===== src/rtl/fu_writeback_unit.sv =====
// rtl/fu_writeback_unit.sv - three-FU execute/hold stage with round-robin single-bus writeback
module fu_writeback_unit #(
    parameter int AR_SIZE  = 7,
    parameter int FU_ARRAY = 3,
    parameter int MUL_LAT  = 3
) (
    input  logic                clk,
    input  logic                rstn,
    input  logic [FU_ARRAY-1:0] issue_valid_in,
    input  logic [AR_SIZE-1:0]  rd_in0,
    input  logic [AR_SIZE-1:0]  rd_in1,
    input  logic [AR_SIZE-1:0]  rd_in2,
    input  logic [31:0]         rs1_value_in0,
    input  logic [31:0]         rs1_value_in1,
    input  logic [31:0]         rs1_value_in2,
    input  logic [31:0]         rs2_value_in0,
    input  logic [31:0]         rs2_value_in1,
    input  logic [31:0]         rs2_value_in2,
    input  logic [31:0]         imm_value_in0,
    input  logic [31:0]         imm_value_in1,
    input  logic [31:0]         imm_value_in2,
    input  logic [2:0]          op_in0,
    input  logic [2:0]          op_in2,
    output logic [FU_ARRAY-1:0] fu_ready_out,
    output logic                wb_valid_out,
    output logic [AR_SIZE-1:0]  reg_tag_out,
    output logic [31:0]         reg_value_out
);

    typedef enum logic [1:0] {
        ST_IDLE = 2'd0,
        ST_EXEC = 2'd1,
        ST_HOLD = 2'd2
    } fu_state_t;

    fu_state_t          r_state     [FU_ARRAY];
    fu_state_t          w_state_nxt [FU_ARRAY];
    logic [31:0]        r_result    [FU_ARRAY];
    logic [AR_SIZE-1:0] r_tag       [FU_ARRAY];
    logic [3:0]         r_cnt;
    logic [1:0]         r_rr_ptr;

    logic [AR_SIZE-1:0] w_rd        [FU_ARRAY];
    logic [31:0]        w_res_in    [FU_ARRAY];
    logic [FU_ARRAY-1:0] w_issue_ok;
    logic [FU_ARRAY-1:0] w_req;
    logic               w_grant_valid;
    logic [1:0]         w_grant_idx;
    logic [2:0]         w_sum;
    logic [1:0]         w_cand;
    logic [31:0]        w_alu0;
    logic [31:0]        w_alu2;
    logic [31:0]        w_mul;
    logic               w_unused;

    function automatic logic [31:0] alu_calc(input logic [2:0] op, input logic [31:0] a,
                                             input logic [31:0] b, input logic [31:0] imm);
        case (op)
            3'd0:    return a + b;
            3'd1:    return a - b;
            3'd2:    return a & b;
            3'd3:    return a | b;
            3'd4:    return a ^ b;
            3'd5:    return a << b[4:0];
            3'd6:    return a + imm;
            default: return a | imm;
        endcase
    endfunction

    // FU1 has no immediate operand
    assign w_unused = ^imm_value_in1;

    assign w_alu0 = alu_calc(op_in0, rs1_value_in0, rs2_value_in0, imm_value_in0);
    assign w_alu2 = alu_calc(op_in2, rs1_value_in2, rs2_value_in2, imm_value_in2);
    // product is captured at issue; the EXEC countdown only models multiplier latency
    assign w_mul  = rs1_value_in1 * rs2_value_in1;

    assign w_rd[0]     = rd_in0;
    assign w_rd[1]     = rd_in1;
    assign w_rd[2]     = rd_in2;
    assign w_res_in[0] = w_alu0;
    assign w_res_in[1] = w_mul;
    assign w_res_in[2] = w_alu2;

    // ready flags, accepted issues and writeback requests from registered state
    always_comb begin
        for (int i = 0; i < FU_ARRAY; i++) begin
            fu_ready_out[i] = (r_state[i] == ST_IDLE);
            w_issue_ok[i]   = issue_valid_in[i] && (r_state[i] == ST_IDLE);
            w_req[i]        = (r_state[i] == ST_HOLD);
        end
    end

    // round-robin pick starting at r_rr_ptr
    always_comb begin
        w_grant_valid = 1'b0;
        w_grant_idx   = 2'd0;
        w_sum         = 3'd0;
        w_cand        = 2'd0;
        for (int k = 0; k < FU_ARRAY; k++) begin
            w_sum  = {1'b0, r_rr_ptr} + 3'(k);
            w_cand = (w_sum >= 3'd3) ? 2'(w_sum - 3'd3) : w_sum[1:0];
            if (!w_grant_valid && w_req[w_cand]) begin
                w_grant_valid = 1'b1;
                w_grant_idx   = w_cand;
            end
        end
    end

    // per-FU next state; rd=0 results drop straight back to IDLE
    always_comb begin
        for (int i = 0; i < FU_ARRAY; i++) begin
            w_state_nxt[i] = r_state[i];
            case (r_state[i])
                ST_IDLE: begin
                    if (issue_valid_in[i]) begin
                        if (i == 1)
                            w_state_nxt[i] = ST_EXEC;
                        else if (w_rd[i] != '0)
                            w_state_nxt[i] = ST_HOLD;
                    end
                end
                ST_EXEC: begin
                    if (r_cnt <= 4'd1)
                        w_state_nxt[i] = (r_tag[i] != '0) ? ST_HOLD : ST_IDLE;
                end
                ST_HOLD: begin
                    if (w_grant_valid && (w_grant_idx == 2'(i)))
                        w_state_nxt[i] = ST_IDLE;
                end
                default: w_state_nxt[i] = ST_IDLE;
            endcase
        end
    end

    // state register
    always_ff @(posedge clk or negedge rstn) begin
        if (!rstn) begin
            for (int i = 0; i < FU_ARRAY; i++)
                r_state[i] <= ST_IDLE;
        end else begin
            for (int i = 0; i < FU_ARRAY; i++)
                r_state[i] <= w_state_nxt[i];
        end
    end

    // result capture, multiplier countdown, arbiter pointer and registered broadcast
    always_ff @(posedge clk or negedge rstn) begin
        if (!rstn) begin
            for (int i = 0; i < FU_ARRAY; i++) begin
                r_result[i] <= '0;
                r_tag[i]    <= '0;
            end
            r_cnt         <= 4'd0;
            r_rr_ptr      <= 2'd0;
            wb_valid_out  <= 1'b0;
            reg_tag_out   <= '0;
            reg_value_out <= '0;
        end else begin
            for (int i = 0; i < FU_ARRAY; i++) begin
                if (w_issue_ok[i]) begin
                    r_result[i] <= w_res_in[i];
                    r_tag[i]    <= w_rd[i];
                end
            end
            if (w_issue_ok[1])
                r_cnt <= 4'(MUL_LAT);
            else if ((r_state[1] == ST_EXEC) && (r_cnt != 4'd0))
                r_cnt <= r_cnt - 4'd1;
            if (w_grant_valid) begin
                wb_valid_out  <= 1'b1;
                reg_tag_out   <= r_tag[w_grant_idx];
                reg_value_out <= r_result[w_grant_idx];
                r_rr_ptr      <= (w_grant_idx == 2'd2) ? 2'd0 : w_grant_idx + 2'd1;
            end else begin
                wb_valid_out  <= 1'b0;
                reg_tag_out   <= '0;
                reg_value_out <= '0;
            end
        end
    end

endmodule

===== config.mk =====
export PLATFORM = ihp-sg13g2
export DESIGN_NAME = fu_writeback_unit
export DESIGN_NICKNAME = d
export VERILOG_FILES = /design/src/rtl/fu_writeback_unit.sv
export SDC_FILE = /design/constraint.sdc
export NUM_CORES = 2
export LEC_CHECK = 0
export ABC_AREA = 1
export BUFFER_PORTS_ARGS = -buffer_cell sg13g2_buf_2
export CORE_MARGIN = 20
export CORE_UTILIZATION = 41
export CTS_CLUSTER_DIAMETER = 120
export DETAILED_ROUTE_END_ITERATION = 8
export SYNTH_ARGS = -nofsm -noshare
export SYNTH_HDL_FRONTEND = slang
export SYNTH_SLANG_ARGS = --single-unit

===== constraint.sdc =====
create_clock -name clk -period 5.55 [get_ports clk]
set_clock_uncertainty 0.15 [all_clocks]
set_input_delay 0.555 -clock clk [delete_from_list [all_inputs] [get_ports clk]]
set_output_delay 0.555 -clock clk [all_outputs]
set_load 0.02 [all_outputs]

==> impl_metrics.csv <==
group,metric,value,unit
run_status,outcome,"finished, violations left",
run_status,violations,"fanout limit",
place,gp_congestion,0.5354,
floorplanning,start_util,41.59,%
synthesis,yosys.area.top_type,"nand2_1",
cts,clk_path_buf_depth,3,
critical_path,crit_start,"rs2_value_in0[1]",
timing,drv_fanout,1,
floorplanning,tapCellCount,0,
timing,slew_viol_final,0,
critical_path,start_kind,"primary input",
critical_path,max_stage_delay,0.21,ns
synthesis,synthTopCellsByArea,"nand2_1, dfrbpq_1, xor2_1",
routing,dr.pass1.iters,5,
timing,setup_viol,0,
global_routing,grt_use_total,10.47,%
cts,cts_max_level,5,
critical_path,cpMostUsedCell,"nor2_2",
critical_path,endpoint_kind,"register",
finish,drive_gt1_share,10.10,%
timing,max_freq,209.0,MHz
global_routing,grt_max_degree,17,
synthesis,synth_commonest_cells,"nand2_1, inv_1, nor2_1, xor2_1, xnor2_1",
timing,relSlewSlack,64.02,%
hold_path,hold_class,"register to register",
hold_path,hold_path_depth,1,
global_routing,grt_pass1_vias,38079,
finish,finalNetCount,6908,
synthesis,synth_cells,6293,
synthesis,synth_cell_type_count,40,
critical_path,ff2ff_path_depth,13,
synthesis,synth.avg_cell_area,10.74,sq um
floorplanning,die_height,446,microns
synthesis,yosysTopAreaCellShare,14.38,%
routing,via_count,39564,
critical_path,arrival,4.80,ns
finish,final_util,42.27,%
place,numPortBuffers,330,
cts,root_buffer,"buf_16",
timing,hold_viol_final,0,
global_routing,use_metal3,16.95,%
finish,diodes,0,
timing,period_share,86.21,%
global_routing,grt_pass1_wl,250300,microns
place,dp_hpwl,145600,microns
cts,cts_resized,0,
cts,clk_pin_slew,0.02,ns
cts,clk_latency,0.29,ns
critical_path,cp.required,5.56,ns
routing,routed_wirelength,166800,microns
synthesis,ys_warn_count,1,
timing,setup_tns,0,ns
global_routing,top_usage_layer,"Metal2",
synthesis,synth_ff_type,"dfrbpq_1",
global_routing,grtUsagemetal2,25.43,%
routing,drt_iter0_drc,2456,
floorplanning,rows,106,
routing,drc,0,
floorplanning,core,0.1625,sq mm
cts,postCtsSetupBuffers,0,
critical_path,crit_fanout,4,
place,placedCellCount,6537,
cts,hold_buffers,0,
finish,layout.cells.non_filler,6593,
global_routing,grt_use_metal4,0.2916,%
floorplanning,io_pins,363,
synthesis,ys_seq_area_share,12.11,%
floorplanning,die-area,0.1989,sq mm
cts,cts_buffers,49,
finish,syn_to_final_growth,1.640,%
routing,antenna_left,0,
global_routing,overflow,0,
synthesis,netlist_area,0.06758,sq mm
hold_path,min_from,"r_cnt[3]",
global_routing,antenna_found_initial,0,
job,drv_cap,0,
synthesis,synthMostInstantiatedCell,"nand2_1",
routing,drt-wirelength-per-cell,25.30,microns
cts,clock_sinks,167,
timing,worst_pin_slew,0.9020,ns
synthesis,ys_seq_elements,167,
floorplanning,die_w,446,microns
synthesis,syn_nets,6613,
critical_path,rr_startpoint,"r_rr_ptr[1]",
critical_path,slowest_stage,"xor2_1",
cts,tritoncts,"built",
timing,period_needed,4.785,ns
critical_path,criticalPathCategory,"primary input to register",
timing,rsz0062_at_grt,"no",
routing,viasPerCell,6.001,
==> state kept, by name (all words and copies together) (netlist names) <==
name	count
r_rr_ptr	2
reg_tag_out	7
r_result	96
r_state	4
r_cnt	4
reg_value_out	32
r_tag	21
wb_valid_out	1
==> per-stage QoR <==
| stage | instance area [sq um] | hold WS, ns | setup slack [ns] |
|---|---|---|---|
| floorplan | 67580 | 0.1141 | 1.096 |
| global placement | 66430 | 0.1285 | 0.5816 |
| detailed placement | 66430 | 0.1347 | 0.4915 |
| CTS | 68690 | 0.1229 | 0.8000 |
| global route | 68690 | 0.1527 | 0.3046 |
| finish | 68690 | 0.1421 | 0.7652 |
==> routing by layer <==
metal	share of wire, %	routed length [microns]	up-vias
Metal3	44	72880	1250
Metal1	-	-	20553
Metal4	5.6	9317	14
Metal2	51	84470	17747
Metal5	0.063	105	-
==> path summary, 6_finish.rpt <==
path / end / slack, ns
min in group asynchronous: reg_tag_out[4] / 0.35
min reg2reg: r_cnt[3] / 0.14
max in group asynchronous: r_result[13] / 3.45
max: r_result[95] / 0.77
min: r_cnt[3] / 0.14
max reg2reg: reg_tag_out[5] / 2.95
==> layout make-up <==
class,instances,area [sq um]
Fill cell,10802,93820
Multi-Input combinational cell,4990,48550
Sequential cell,167,8181
Timing Repair Buffer,683,5592
Inverter,697,4110
Clock buffer,49,2223
Clock inverter,7,38.10
==> layout by cell type (no fill, tap or decap), types with 114 or more instances in the layout <==
cell type / count
a22oi_1: 153
nand2b_1: 211
buf_1: 336
nor2b_1: 114
nand2_1: 1339
inv_1: 621
o21ai_1: 347
nor2_1: 539
buf_2: 346
dfrbpq_1: 167
nand3_1: 346
a21oi_1: 430
xor2_1: 456
xnor2_1: 445
==> cell families (layout without fill, tap and decap cells) <==
group,Yosys count,after routing,share of synthesized area [%]
AND/OR/NAND/NOR,2984,2984,35.94
buffers and inverters,1136,1436,16.06
AO/OA/AOI/OAI,1087,1087,16.06
XOR/XNOR,901,901,19.35
flip-flops,167,167,12.11
multiplexers,18,18,0.4833
==> critical path, delay by kind of cell <==
kind            cells  cell delay, ns
simple gates       32            2.57
buf+inv            26            1.17
xor+xnor            2            0.30
compound gates      2            0.20
Power is not shown: default switching activity piles up to over one toggle a cycle in this logic, so the estimate is an artifact.
